**src/rtl/rcu_pll_seq.sv**
```systemverilog
// PLL bring-up and core clock switch sequencer for the reset/clock unit.
// Runs on the always-on bypass clock: configure, lock, switch, release resets, then watch for lock loss.
module rcu_pll_seq #(
  parameter int          TMO_WIDTH     = 16,
  parameter int unsigned LOCK_TIMEOUT  = 50000,
  parameter int          LOCK_STABLE   = 4,
  parameter int          SETTLE_CYC    = 8,
  parameter int          RST_STAGE_CYC = 4,
  parameter int          NUM_DOM       = 6
) (
  input  logic               clk_i,
  input  logic               rst_i,
  input  logic               start_i,
  input  logic               bypass_i,
  input  logic [2:0]         clk_cfg_i,
  input  logic               pll_lock_i,
  output logic               pll_en_o,
  output logic [2:0]         clk_cfg_o,
  output logic               sel_pll_o,
  output logic [NUM_DOM-1:0] rst_release_o,
  output logic               busy_o,
  output logic               done_o,
  output logic               err_o,
  output logic               lock_lost_o,
  output logic [2:0]         state_o
);

  localparam int SW = $clog2(LOCK_STABLE + 1);
  localparam logic [TMO_WIDTH-1:0] TMO_TGT     = TMO_WIDTH'(LOCK_TIMEOUT);
  localparam logic [TMO_WIDTH-1:0] SETTLE_LAST = TMO_WIDTH'(SETTLE_CYC - 1);
  localparam logic [TMO_WIDTH-1:0] STAGE_LAST  = TMO_WIDTH'(RST_STAGE_CYC - 1);
  localparam logic [SW-1:0]        STAB_TGT    = SW'(LOCK_STABLE);

  typedef enum logic [2:0] {
    ST_IDLE      = 3'd0,
    ST_CFG       = 3'd1,
    ST_WAIT_LOCK = 3'd2,
    ST_SWITCH    = 3'd3,
    ST_RST_REL   = 3'd4,
    ST_RUN       = 3'd5,
    ST_ERR       = 3'd6
  } state_t;

  state_t               state_r, state_nxt_s;
  logic [TMO_WIDTH-1:0] cnt_r, cnt_nxt_s, cnt_inc_s;
  logic [SW-1:0]        stab_r, stab_nxt_s;
  logic [1:0]           sync_r;
  logic                 lock_s;
  logic                 pll_en_r, pll_en_nxt_s;
  logic [2:0]           cfg_r, cfg_nxt_s;
  logic                 sel_r, sel_nxt_s;
  logic [NUM_DOM-1:0]   rel_r, rel_nxt_s;
  logic                 busy_r, busy_nxt_s;
  logic                 done_r, done_nxt_s;
  logic                 err_r, err_nxt_s;
  logic                 lost_r, lost_nxt_s;

  assign lock_s    = sync_r[1];
  assign cnt_inc_s = (cnt_r == {TMO_WIDTH{1'b1}}) ? cnt_r : cnt_r + TMO_WIDTH'(1);

  // Next-state and next-output decode.
  always_comb begin
    state_nxt_s  = state_r;
    cnt_nxt_s    = cnt_r;
    stab_nxt_s   = stab_r;
    pll_en_nxt_s = pll_en_r;
    cfg_nxt_s    = cfg_r;
    sel_nxt_s    = sel_r;
    rel_nxt_s    = rel_r;
    done_nxt_s   = 1'b0;
    err_nxt_s    = err_r;
    lost_nxt_s   = lost_r;
    case (state_r)
      ST_IDLE, ST_RUN, ST_ERR: begin
        if ((state_r == ST_RUN) && sel_r && !lock_s) begin
          state_nxt_s  = ST_ERR;
          lost_nxt_s   = 1'b1;
          sel_nxt_s    = 1'b0;
          rel_nxt_s    = '0;
          pll_en_nxt_s = 1'b0;
        end else if (start_i) begin
          // Mux and PLL are dropped together so the mux never sees a PLL under reconfiguration.
          err_nxt_s    = 1'b0;
          sel_nxt_s    = 1'b0;
          pll_en_nxt_s = 1'b0;
          cnt_nxt_s    = '0;
          if (bypass_i) begin
            state_nxt_s = ST_RST_REL;
            rel_nxt_s   = NUM_DOM'(1);
          end else begin
            state_nxt_s = ST_CFG;
            cfg_nxt_s   = clk_cfg_i;
            rel_nxt_s   = '0;
          end
        end else begin
          state_nxt_s = state_r;
        end
      end
      ST_CFG: begin
        if (cnt_r == SETTLE_LAST) begin
          state_nxt_s  = ST_WAIT_LOCK;
          cnt_nxt_s    = '0;
          stab_nxt_s   = '0;
          pll_en_nxt_s = 1'b1;
        end else begin
          cnt_nxt_s = cnt_inc_s;
        end
      end
      ST_WAIT_LOCK: begin
        cnt_nxt_s  = cnt_inc_s;
        stab_nxt_s = lock_s ? stab_r + SW'(1) : '0;
        if (stab_nxt_s == STAB_TGT) begin
          state_nxt_s = ST_SWITCH;
          sel_nxt_s   = 1'b1;
          cnt_nxt_s   = '0;
        end else if (cnt_inc_s == TMO_TGT) begin
          state_nxt_s  = ST_ERR;
          err_nxt_s    = 1'b1;
          pll_en_nxt_s = 1'b0;
        end else begin
          state_nxt_s = ST_WAIT_LOCK;
        end
      end
      ST_SWITCH: begin
        if (cnt_r == SETTLE_LAST) begin
          state_nxt_s = ST_RST_REL;
          cnt_nxt_s   = '0;
          rel_nxt_s   = NUM_DOM'(1);
        end else begin
          cnt_nxt_s = cnt_inc_s;
        end
      end
      ST_RST_REL: begin
        // Releases stay contiguous from bit 0, so OR-ing in a left shift sets exactly the next domain.
        if (rel_r[NUM_DOM-1]) begin
          state_nxt_s = ST_RUN;
          done_nxt_s  = 1'b1;
        end else if (cnt_r == STAGE_LAST) begin
          cnt_nxt_s = '0;
          rel_nxt_s = rel_r | (rel_r << 1);
        end else begin
          cnt_nxt_s = cnt_inc_s;
        end
      end
      default: begin
        state_nxt_s = ST_IDLE;
      end
    endcase
    case (state_nxt_s)
      ST_CFG, ST_WAIT_LOCK, ST_SWITCH, ST_RST_REL: busy_nxt_s = 1'b1;
      default:                                      busy_nxt_s = 1'b0;
    endcase
  end

  // State, counters, lock synchronizer and registered outputs.
  always_ff @(posedge clk_i) begin
    if (rst_i) begin
      state_r  <= ST_IDLE;
      cnt_r    <= '0;
      stab_r   <= '0;
      sync_r   <= 2'b00;
      pll_en_r <= 1'b0;
      cfg_r    <= 3'd0;
      sel_r    <= 1'b0;
      rel_r    <= '0;
      busy_r   <= 1'b0;
      done_r   <= 1'b0;
      err_r    <= 1'b0;
      lost_r   <= 1'b0;
    end else begin
      state_r  <= state_nxt_s;
      cnt_r    <= cnt_nxt_s;
      stab_r   <= stab_nxt_s;
      sync_r   <= {sync_r[0], pll_lock_i};
      pll_en_r <= pll_en_nxt_s;
      cfg_r    <= cfg_nxt_s;
      sel_r    <= sel_nxt_s;
      rel_r    <= rel_nxt_s;
      busy_r   <= busy_nxt_s;
      done_r   <= done_nxt_s;
      err_r    <= err_nxt_s;
      lost_r   <= lost_nxt_s;
    end
  end

  assign pll_en_o      = pll_en_r;
  assign clk_cfg_o     = cfg_r;
  assign sel_pll_o     = sel_r;
  assign rst_release_o = rel_r;
  assign busy_o        = busy_r;
  assign done_o        = done_r;
  assign err_o         = err_r;
  assign lock_lost_o   = lost_r;
  assign state_o       = state_r;

endmodule

```
**config.mk**
```make
export PLATFORM = asap7
export DESIGN_NAME = rcu_pll_seq
export DESIGN_NICKNAME = d
export VERILOG_FILES = /design/src/rtl/rcu_pll_seq.sv
export SDC_FILE = /design/constraint.sdc
export NUM_CORES = 1
export LEC_CHECK = 0
export ABC_AREA = 1
export BUFFER_PORTS_ARGS = -buffer_cell BUFx2_ASAP7_75t_R
export CAP_MARGIN = 5
export CELL_PAD_IN_SITES_DETAIL_PLACEMENT = 1
export CELL_PAD_IN_SITES_GLOBAL_PLACEMENT = 1
export CORE_ASPECT_RATIO = 1.2
export CORE_MARGIN = 2
export CORE_UTILIZATION = 51
export CORNER = TC
export DETAILED_ROUTE_END_ITERATION = 8
export HOLD_SLACK_MARGIN = 6.0
export PLACE_DENSITY_LB_ADDON = 0.05
export RECOVER_POWER = 50
export SLEW_MARGIN = 20
export SYNTH_ARGS = -nofsm -noshare
export SYNTH_HDL_FRONTEND = slang
export SYNTH_SLANG_ARGS = --single-unit
```
**constraint.sdc**
```tcl
# times in ps, capacitances in fF
create_clock -name clk_i -period 720 [get_ports clk_i]
set_input_delay 144 -clock clk_i [delete_from_list [all_inputs] [get_ports clk_i]]
set_output_delay 144 -clock clk_i [all_outputs]
set_load 2 [all_outputs]
```
After elaboration in Yosys (flattened, before gate mapping) --
Cells that the tools add are included.
Storage, ports and cells: flip-flop bits (word level) 39, word-level logic and storage cells 107, memories 0, bits in latches 0, ROM bits 0, bits in writable memories 0
Cells by class: $lt $le $gt $ge 0, multiply operators 0, eq/ne operators 25, reductions and logical operators 22, shift operators 0, mux-type cells 41, div/mod/pow operators 0, bitwise logic cells 4, add/sub/neg operators 2
Operator list (number):
- 16-bit 2-to-1 mux | 7
- 16-bit case mux with 4 select lines | 1
- 16-bit == test (second input constant) | 2
- 3-bit 2-to-1 mux | 10
- 6-bit 2-to-1 mux | 5
- 2-bit != test (second input constant) | 9
- 6-bit case mux with 3 select lines | 1
- 16-bit by 1-bit adder with 16-bit output (second input constant) | 1
- 16-bit by 2-bit == test with 1-bit output (second input constant) | 1
- 16-bit by 3-bit == test with 1-bit output (second input constant) | 1
- 3-bit == test (second input constant) | 5
- 3-bit case mux with 5 select lines | 1
- 5-bit AND reduction | 3
- 3-bit by 2-bit == test with 1-bit output (second input constant) | 4
- 1-bit 2-to-1 mux | 12
- 4-bit AND reduction | 2
- 3-bit by 1-bit == test with 1-bit output (second input constant) | 2
- 6-bit bitwise OR | 1
- 3-bit case mux with 2 select lines | 1
- 3-bit AND reduction | 2
- 3-bit nonzero test | 2
- 1-bit case mux with 2 select lines | 2
- 2-bit AND reduction | 2
- 2-bit nonzero test | 2
- other kinds (11) | 15

Depth between registers and ports, before layout --
Gate-level depths: netlist of the first run.
depth in word-level cells 9, depth in mapped cells 13

Least setup slack after synthesis of the first run --
No wires, ideal clock.
path kind input port to flip-flop, start point input port start_i, end point register busy_r, in the netlist busy_o, data arrival time 313.2 ps, stages 11, setup slack 385.2 ps, library setup time 21.6 ps, path buffers 0, cell sequence INVx1 > NOR2x1 > AO21x1 > AND2x2 > AOI21x1 > NAND2x1 > NOR2x1 > NAND2x1 > INVx1 > OAI21x1 > AOI21x1
Between the ends: cells in the longest elaborated chain, start to end 6, elaborated cells between the ends (all ways) 9, classes of those cells 4 x eq/ne; 4 x mux; 1 x reduce/logical
RTL lines:
- from (decl) | line 13 | input logic start_i,
- 3-bit 2-to-1 mux * | line 81 | end else if (start_i) begin
- 3-bit 2-to-1 mux * | line 75 | if ((state_r == ST_RUN) && sel_r && !lock_s) begin
- 3-bit case mux with 5 select lines * | line 73 | case (state_r)
- 3-bit by 1-bit == test with 1-bit output (tied with other cells) | line 149 | case (state_nxt_s)
- 4-bit OR reduction * | line 149
- 1-bit 2-to-1 mux * | line 149
- to (signal assigned) | line 179 | busy_r <= busy_nxt_s;
- to (decl) | line 53 | logic busy_r, busy_nxt_s;
Every way passes the cells marked *; elsewhere a longest branch is shown, timed or not. A chain may end at the register's enable or synchronous reset.

Worst setup path after layout of the first run --
start point register state_r[0], in the netlist state_o[0], end point register cnt_r[12]
Between the ends: cells in the longest elaborated chain, start to end 5, elaborated cells between the ends (all ways) 17, classes of those cells 9 x eq/ne; 1 x mux; 7 x reduce/logical
RTL lines:
- from (decl) | line 44 | state_t state_r, state_nxt_s;
- from (signal assigned) | line 171 | state_r <= state_nxt_s;
- 3-bit == test | line 73, 75
- 1-bit logical AND (2 in series) | line 75
- 2-bit != test (no source line)
- 4-bit AND reduction (no source line)
- to (signal assigned) | line 172 | cnt_r <= cnt_nxt_s;
- to (decl) | line 45 | logic [TMO_WIDTH-1:0] cnt_r, cnt_nxt_s, cnt_inc_s;
Parallel ways exist; a longest one is shown, timed or not.

==> impl_results.md, run 1 <==
* Number of clock sinks seen by CTS at 39
* Max H-tree Level at 2
* First-pass GRT wire length at 1427 um
* Number of DRC violations after detailed-routing iteration 0 at 71
* Number of buffers inserted by post-CTS setup repair at 0
* Relative slew slack at 37.93%
* Unrepaired setup endpoints after global routing: false
* Routed wire length at 879 um
* Gate count of the mapped netlist at 373
* Post-DR vias/cell at 6.346
* Count of pins on the block boundary at 26
* Count of warnings emitted by yosys at 1
* Syn Nets at 381
* Worst setup slack for register-to-register paths at 268 ps
* Number of optimization iterations in the first detailed-route pass at 2
* Max cap viols at 0
* Net total in the final layout at 400
* Sum of net half-perimeters after detailed placement at 709.5 um
* Placement row count at 36
* Core Box Area at 80.83 um^2
* Pin count of the biggest net entering global routing at 22
* Initial Util at 53.66%
* End point of the worst hold path: sync_r[1]
* Remaining routing DRC violations at 0
* Cts bufs inserted at 5
* Root Driver: BUFx2_ASAP7_75t_R
* Flop and latch count out of synthesis at 39
* Crit Path Max Fanout at 19
* Average footprint of a synthesized cell at 0.1163 um^2
* Commonest cells after routing, fill and taps aside: INVx1_ASAP7_75t_R, NOR2x1_ASAP7_75t_R, NAND2x1_ASAP7_75t_R, DFFHQNx1_ASAP7_75t_R, AOI21x1_ASAP7_75t_R
* Count of final max-slew check failures at 0
* Max Buffers Root-to-Sink at 2
* Layout Area Growth over Synthesis at 7.192%
* Leading cell type in the layout, fill and taps excluded: INVx1_ASAP7_75t_R
* Yosys cell types at 31
* Worst Hold Launch: sync_r[0]
* Vias in the first global route at 2990
* Post-CTS resize count at 0
* Share of the core filled with cells in the final layout at 57.52%
* Setup crit end kind: flip-flop
* Worst Reg-to-Reg Cells at 9
* Congestion Overflow GR at 0
* Total power per unit cell area at 3179 nW/um^2
* Crit start category: flip-flop
* Final cycle utilization of the critical path at 62.84%
* Via count at 2951
* Arr. time, crit path at 500 ps
* Count of nets left with antenna violations after detail routing at 0
* Final critical path time including I/O delays and setup at 452.5 ps
* Tot Pwr at 0.0001478 W
* Worst vdd ir at 880.0 uV
* Maximum clock rate at 2.210 GHz
* Gp weighted congestion at 0.5570
* Destination of the worst register-to-register timing path: cnt_r[12]
* Total die area at 175.1 um^2
* Slew @ Worst Pin at 198.6 ps
* Leakage power total at 41.61 nW
* Mapped cell area at 43.38 um^2
* Kind of critical path: reg2reg
* Hold Crit Class: reg2reg
* Die Height at 14.10 um
* Count of final setup violators at 0
* Startpoint of the most critical register-to-register path: state_o[0]
* Final-layout fill cell count at 646
* All-layer global routing usage at 6.325%
* Worst-path clk slew at 44 ps
* Final Hold Violating Endpoints at 0
* CTS Hold Bufs at 0
* Count of cells along the worst hold path at 1
* TritonCTS clock tree: done
* Total Neg Setup Slack at 0 ps
* IO buf count at 25
* Antenna cell count at 0
* Part of the Yosys area used for sequential elements at 26.22%
* Outcome: finished clean
* Worst clock skew on the final layout at 6.806 ps
* Die X-Extent at 12.42 um
* Post-detailed-route wirelength per cell at 1.890 um
* Required time of the critical path at 768 ps
* Fraction of final layout cells with drive strength greater than 1 at 25.70%
* Worst-Skew Late Latency at 58 ps
[synth_stat cells, drive strengths merged]
| cell type | n | area share (%) |
|---|---|---|
| AND2 | 29 | 6.0 |
| AND4 | 4 | 0.94 |
| AND3 | 12 | 2.4 |
| NOR2 | 48 | 10 |
| AO32 | 1 | 0.27 |
| BUF | 13 | 3.2 |
| AO21 | 13 | 2.6 |
| AOI21 | 31 | 8.3 |
| OA21 | 18 | 4.2 |
| XOR2 | 6 | 2.2 |
| NAND2 | 47 | 10 |
| OR3 | 4 | 0.81 |
| OA211 | 4 | 1.1 |
| NOR3 | 3 | 1.1 |
| OAI21 | 18 | 4.8 |
| NAND3 | 21 | 8.1 |
| INV | 58 | 6.1 |
| OR4 | 2 | 0.47 |
| AOI211 | 1 | 0.40 |
| AO221 | 1 | 0.34 |
| DFFHQN | 39 | 26 |
[where the power goes]
| part | switching, W | internal (W) | leakage [nW] |
|---|---|---|---|
| Clock | 0.0000238 | 0.0000144 | 0.853 |
| Sequential | 0.00000205 | 0.0000674 | 8.59 |
| Combinational | 0.0000268 | 0.0000133 | 32.2 |
[state kept, by name, summed over array words and instances, names as in the netlist]
register and cells:
busy_o 1, clk_cfg_o 3, cnt_r 16, done_o 1
err_o 1, lock_lost_o 1, pll_en_o 1, rst_release_o 6
sel_pll_o 1, stab_r 3, state_o 3, sync_r 2
[kinds of logic (layout without fill, tap and decap cells)]
kind of cell	count (synthesis)	in the layout	share of synthesized area (%)
AOI/OAI and AO/OA	87	87	22.12
and+or+nand+nor	170	170	40.17
DFF	39	39	26.22
buffers and inverters	71	91	9.277
xor gates and xnor gates	6	6	2.218
[layer usage]
| layer | track usage, % | up-vias | wire length [um] |
|---|---|---|---|
| M1 | - | 1232 | - |
| M2 | 12.15 | 1608 | 319 |
| M3 | 15.13 | 90 | 497 |
| M4 | 1.268 | 21 | 43 |
| M5 | 1.542 | 0 | 18 |
| M6 | 0 | 0 | 0 |
| M7 | 0 | - | 0 |
[final cells by class]
class                   count  area, um^2  area share (%)
well taps                  72       2.100           4.516
flip-flops and latches     39       11.37           24.46
inverters                  58       2.595           5.582
repair buffers             25       1.823           3.920
multi-input cells         263       27.86           59.92
clock buffers               6      0.5686           1.223
clock inverters             2      0.1750          0.3763
[metrics by stage]
step / instance area, um^2 / hold WS (ps) / setup slack (ps) / cells
after floorplan: 43.38 / 48.86 / 385.2 / 373
after CTS: 46.66 / 44.38 / 276.2 / 465
after global placement: 45.91 / 49.39 / 274.5 / 457
final: 46.50 / 42.59 / 267.5 / 465
after detailed placement: 45.91 / 50.14 / 269.8 / 457
after global routing: 46.50 / 43.33 / 251.7 / 465
[worst max path at each step]
stage,startpoint,end,cells after the start
2_1_floorplan,start_i,busy_o,11
3_3_place_gp,start_i,cnt_r[12],7
3_5_place_dp,start_i,cnt_r[12],7
4_1_cts,state_o[0],cnt_r[12],9
5_1_grt,state_o[0],cnt_r[8],9
6_report,state_o[0],cnt_r[12],9
[worst max-delay path, cell delays in order, from the launching register on]
cell                  delay [ps]
DFFHQNx1_ASAP7_75t_R          75
INVx1_ASAP7_75t_R             24
NAND2x1_ASAP7_75t_R           27
OR4x1_ASAP7_75t_R             44
INVx1_ASAP7_75t_R             20
OR3x1_ASAP7_75t_R             97
INVx3_ASAP7_75t_R             70
AND3x1_ASAP7_75t_R            38
AND2x2_ASAP7_75t_R            19
OA21x2_ASAP7_75t_R            21
(Power assumes the default switching activity.)
==> run 2, diff against run 1 <==
--- a/config.mk
+++ b/config.mk
@@ -12,7 +12,7 @@
 export CELL_PAD_IN_SITES_GLOBAL_PLACEMENT = 1
 export CORE_ASPECT_RATIO = 1.2
 export CORE_MARGIN = 2
-export CORE_UTILIZATION = 51
+export CORE_UTILIZATION = 43
 export CORNER = TC
 export DETAILED_ROUTE_END_ITERATION = 8
 export HOLD_SLACK_MARGIN = 6.0
==> constraint.sdc (replaced) <==
# times in ps, capacitances in fF
create_clock -name clk_i -period 390 [get_ports clk_i]
set_input_delay 78 -clock clk_i [delete_from_list [all_inputs] [get_ports clk_i]]
set_output_delay 78 -clock clk_i [all_outputs]
set_load 2 [all_outputs]
==> run 2 against run 1 <==
Combinational power up 93%. Register-to-register slack worse by 240 ps. Final cell count rose by 4.1%.
==> impl_results.md, run 2 (synthesis results as in run 1) <==
* Crit start category: flip-flop (unchanged)
* Multi-input gate area at 27.92 um^2 (was 27.86 um^2)
* Congestion Overflow GR at 0 (unchanged)
* Max cap viols at 0 (unchanged)
* Final critical path time including I/O delays and setup at 360.0 ps (was 452.5 ps)
* Area of placed instances at 47.11 um^2 (was 45.91 um^2)
* Gp weighted congestion at 0.5307 (was 0.5570)
* Worst Hold Launch: pll_lock_i (was sync_r[0])
* Arr. time, crit path at 406 ps (was 500 ps)
* Flip-flop count of the largest register, all copies and words added at 16 (unchanged)
* Worst Reg-to-Reg Cells at 9 (unchanged)
* Number of optimization iterations in the first detailed-route pass at 3 (was 2)
* Total Neg Setup Slack at 0 ps (unchanged)
* Worst hold slack after final layout at 37.06 ps (was 42.59 ps)
* TritonCTS clock tree: done (unchanged)
* Post-CTS resize count at 0 (unchanged)
* Tot Pwr at 0.0002882 W (was 0.0001478 W)
* Pin count of the biggest net entering global routing at 21 (was 22)
* Final cycle utilization of the critical path at 92.30% (was 62.84%)
* Final Hold Violating Endpoints at 0 (unchanged)
* Die Height at 15.00 um (was 14.10 um)
* Count of final setup violators at 0 (unchanged)
* Placement row count at 40 (was 36)
* Count of final max-slew check failures at 0 (unchanged)
* Net total in the final layout at 411 (was 400)
* First-pass GRT wire length at 1520 um (was 1427 um)
* Total die area at 197.5 um^2 (was 175.1 um^2)
* Count of nets left with antenna violations after detail routing at 0 (unchanged)
* Kind of critical path: reg2reg (unchanged)
* Layout Area Growth over Synthesis at 10.35% (was 7.192%)
* Max H-tree Level at 2 (unchanged)
* Commonest cells after routing, fill and taps aside: INVx1_ASAP7_75t_R, NOR2x1_ASAP7_75t_R, NAND2x1_ASAP7_75t_R, DFFHQNx1_ASAP7_75t_R, AOI21x1_ASAP7_75t_R (unchanged)
* Hold Crit Class: in2reg (was reg2reg)
* Antenna cell count at 0 (unchanged)
* Slew @ Worst Pin at 136.3 ps (was 198.6 ps)
* Relative slew slack at 57.41% (was 37.93%)
* Via count at 2977 (was 2951)
* Destination of the worst register-to-register timing path: cnt_r[11] (was cnt_r[12])
* Fraction of final layout cells with drive strength greater than 1 at 27.72% (was 25.70%)
* Final-layout fill cell count at 747 (was 646)
* Root Driver: BUFx4_ASAP7_75t_R (was BUFx2_ASAP7_75t_R)
* Register with the most flip-flops: cnt_r (unchanged)
* End point of the worst hold path: sync_r[0] (was sync_r[1])
* IO buf count at 25 (unchanged)
* Sum of net half-perimeters after detailed placement at 761.3 um (was 709.5 um)
* Required time of the critical path at 436 ps (was 768 ps)
* Worst clock skew on the final layout at 4.444 ps (was 6.806 ps)
* Worst setup slack for register-to-register paths at 30 ps (was 268 ps)
* Count of cells along the worst hold path at 2 (was 1)
* Max Buffers Root-to-Sink at 2 (unchanged)
* Number of DRC violations after detailed-routing iteration 0 at 17 (was 71)
* CTS Hold Bufs at 0 (unchanged)
* Leading cell type in the layout, fill and taps excluded: INVx1_ASAP7_75t_R (unchanged)
* Worst vdd ir at 1876 uV (was 880.0 uV)
* Worst-path clk slew at 26 ps (was 44 ps)
* Remaining routing DRC violations at 0 (unchanged)
* Total power per unit cell area at 6021 nW/um^2 (was 3179 nW/um^2)
* Setup crit end kind: flip-flop (unchanged)
* Outcome: finished clean (unchanged)
* Cts bufs inserted at 5 (unchanged)
* Leakage power total at 43.87 nW (was 41.61 nW)
* Number of buffers inserted by post-CTS setup repair at 0 (unchanged)
* Vias in the first global route at 3119 (was 2990)
* Post-DR vias/cell at 6.151 (was 6.346)
* Crit Path Max Fanout at 16 (was 19)
* Initial Util at 44.27% (was 53.66%)
* Worst-Skew Late Latency at 58 ps (about the same)
* Maximum clock rate at 2.778 GHz (was 2.210 GHz)
* Post-detailed-route wirelength per cell at 1.944 um (was 1.890 um)
* Die X-Extent at 13.17 um (was 12.42 um)
* Sequential cell area at 11.37 um^2 (unchanged)
* Unrepaired setup endpoints after global routing: false (unchanged)
* Final design area excluding fillers at 47.87 um^2 (was 46.50 um^2)
* Count of pins on the block boundary at 26 (unchanged)
* All-layer global routing usage at 5.913% (was 6.325%)
* Core Box Area at 97.98 um^2 (was 80.83 um^2)
* Number of clock sinks seen by CTS at 39 (unchanged)
* Routed wire length at 941 um (was 879 um)
* Startpoint of the most critical register-to-register path: state_o[2] (was state_o[0])
run 2: routing by layer:
| layer | GRT usage, % | routed length (um) |
|---|---|---|
| M7 | 0 | 0 |
| M6 | 0 | 0 |
| M5 | 1.340 | 19 |
| M4 | 1.196 | 28 |
| M3 | 14.30 | 531 |
| M2 | 11.29 | 361 |
run 2: report_power, final:
group          switching [W]  leakage [nW]  internal [W]
combinational      0.0000517          34.2     0.0000258
sequential        0.00000316          8.59      0.000125
clock              0.0000459          1.11     0.0000367
run 2: per-stage QoR:
stage	utilization [%]	instances	setup WS [ps]
2_1_floorplan	-	373	66.10
3_3_place_gp	48.08	476	36.88
3_5_place_dp	48.08	476	36.23
4_1_cts	48.99	484	35.89
5_1_grt	48.85	484	11.96
6_report	48.85	484	30.03
run 2: how the worst max path moves through the flow:
stage	startpoint	end	slack [ps]
floorplan	cnt_r[9]	err_o	66
global placement	state_o[1]	cnt_r[8]	37
detailed placement	state_o[1]	cnt_r[12]	36
CTS	cnt_r[1]	err_o	36
global route	state_o[2]	cnt_r[12]	12
finish	state_o[2]	cnt_r[11]	30
run 2: worst max-delay path, stage by stage (launching register included):
cell	delay (ps)
DFFHQNx1_ASAP7_75t_R	70
INVx1_ASAP7_75t_R	42
NOR2x1_ASAP7_75t_R	41
INVx1_ASAP7_75t_R	25
NOR2x1_ASAP7_75t_R	22
INVx1_ASAP7_75t_R	19
AND2x4_ASAP7_75t_R	26
NAND3x2_ASAP7_75t_R	43
AND2x2_ASAP7_75t_R	36
OA21x2_ASAP7_75t_R	21
run 2: final cells by class:
| class | count | share of cell area (%) |
|---|---|---|
| clock buffer | 6 | 1.493 |
| clock inverter | 2 | 0.3655 |
| inverter | 58 | 5.391 |
| multi-input combinational | 263 | 58.33 |
| sequential | 39 | 23.76 |
| tap | 80 | 4.874 |
| timing repair buffer | 36 | 5.787 |
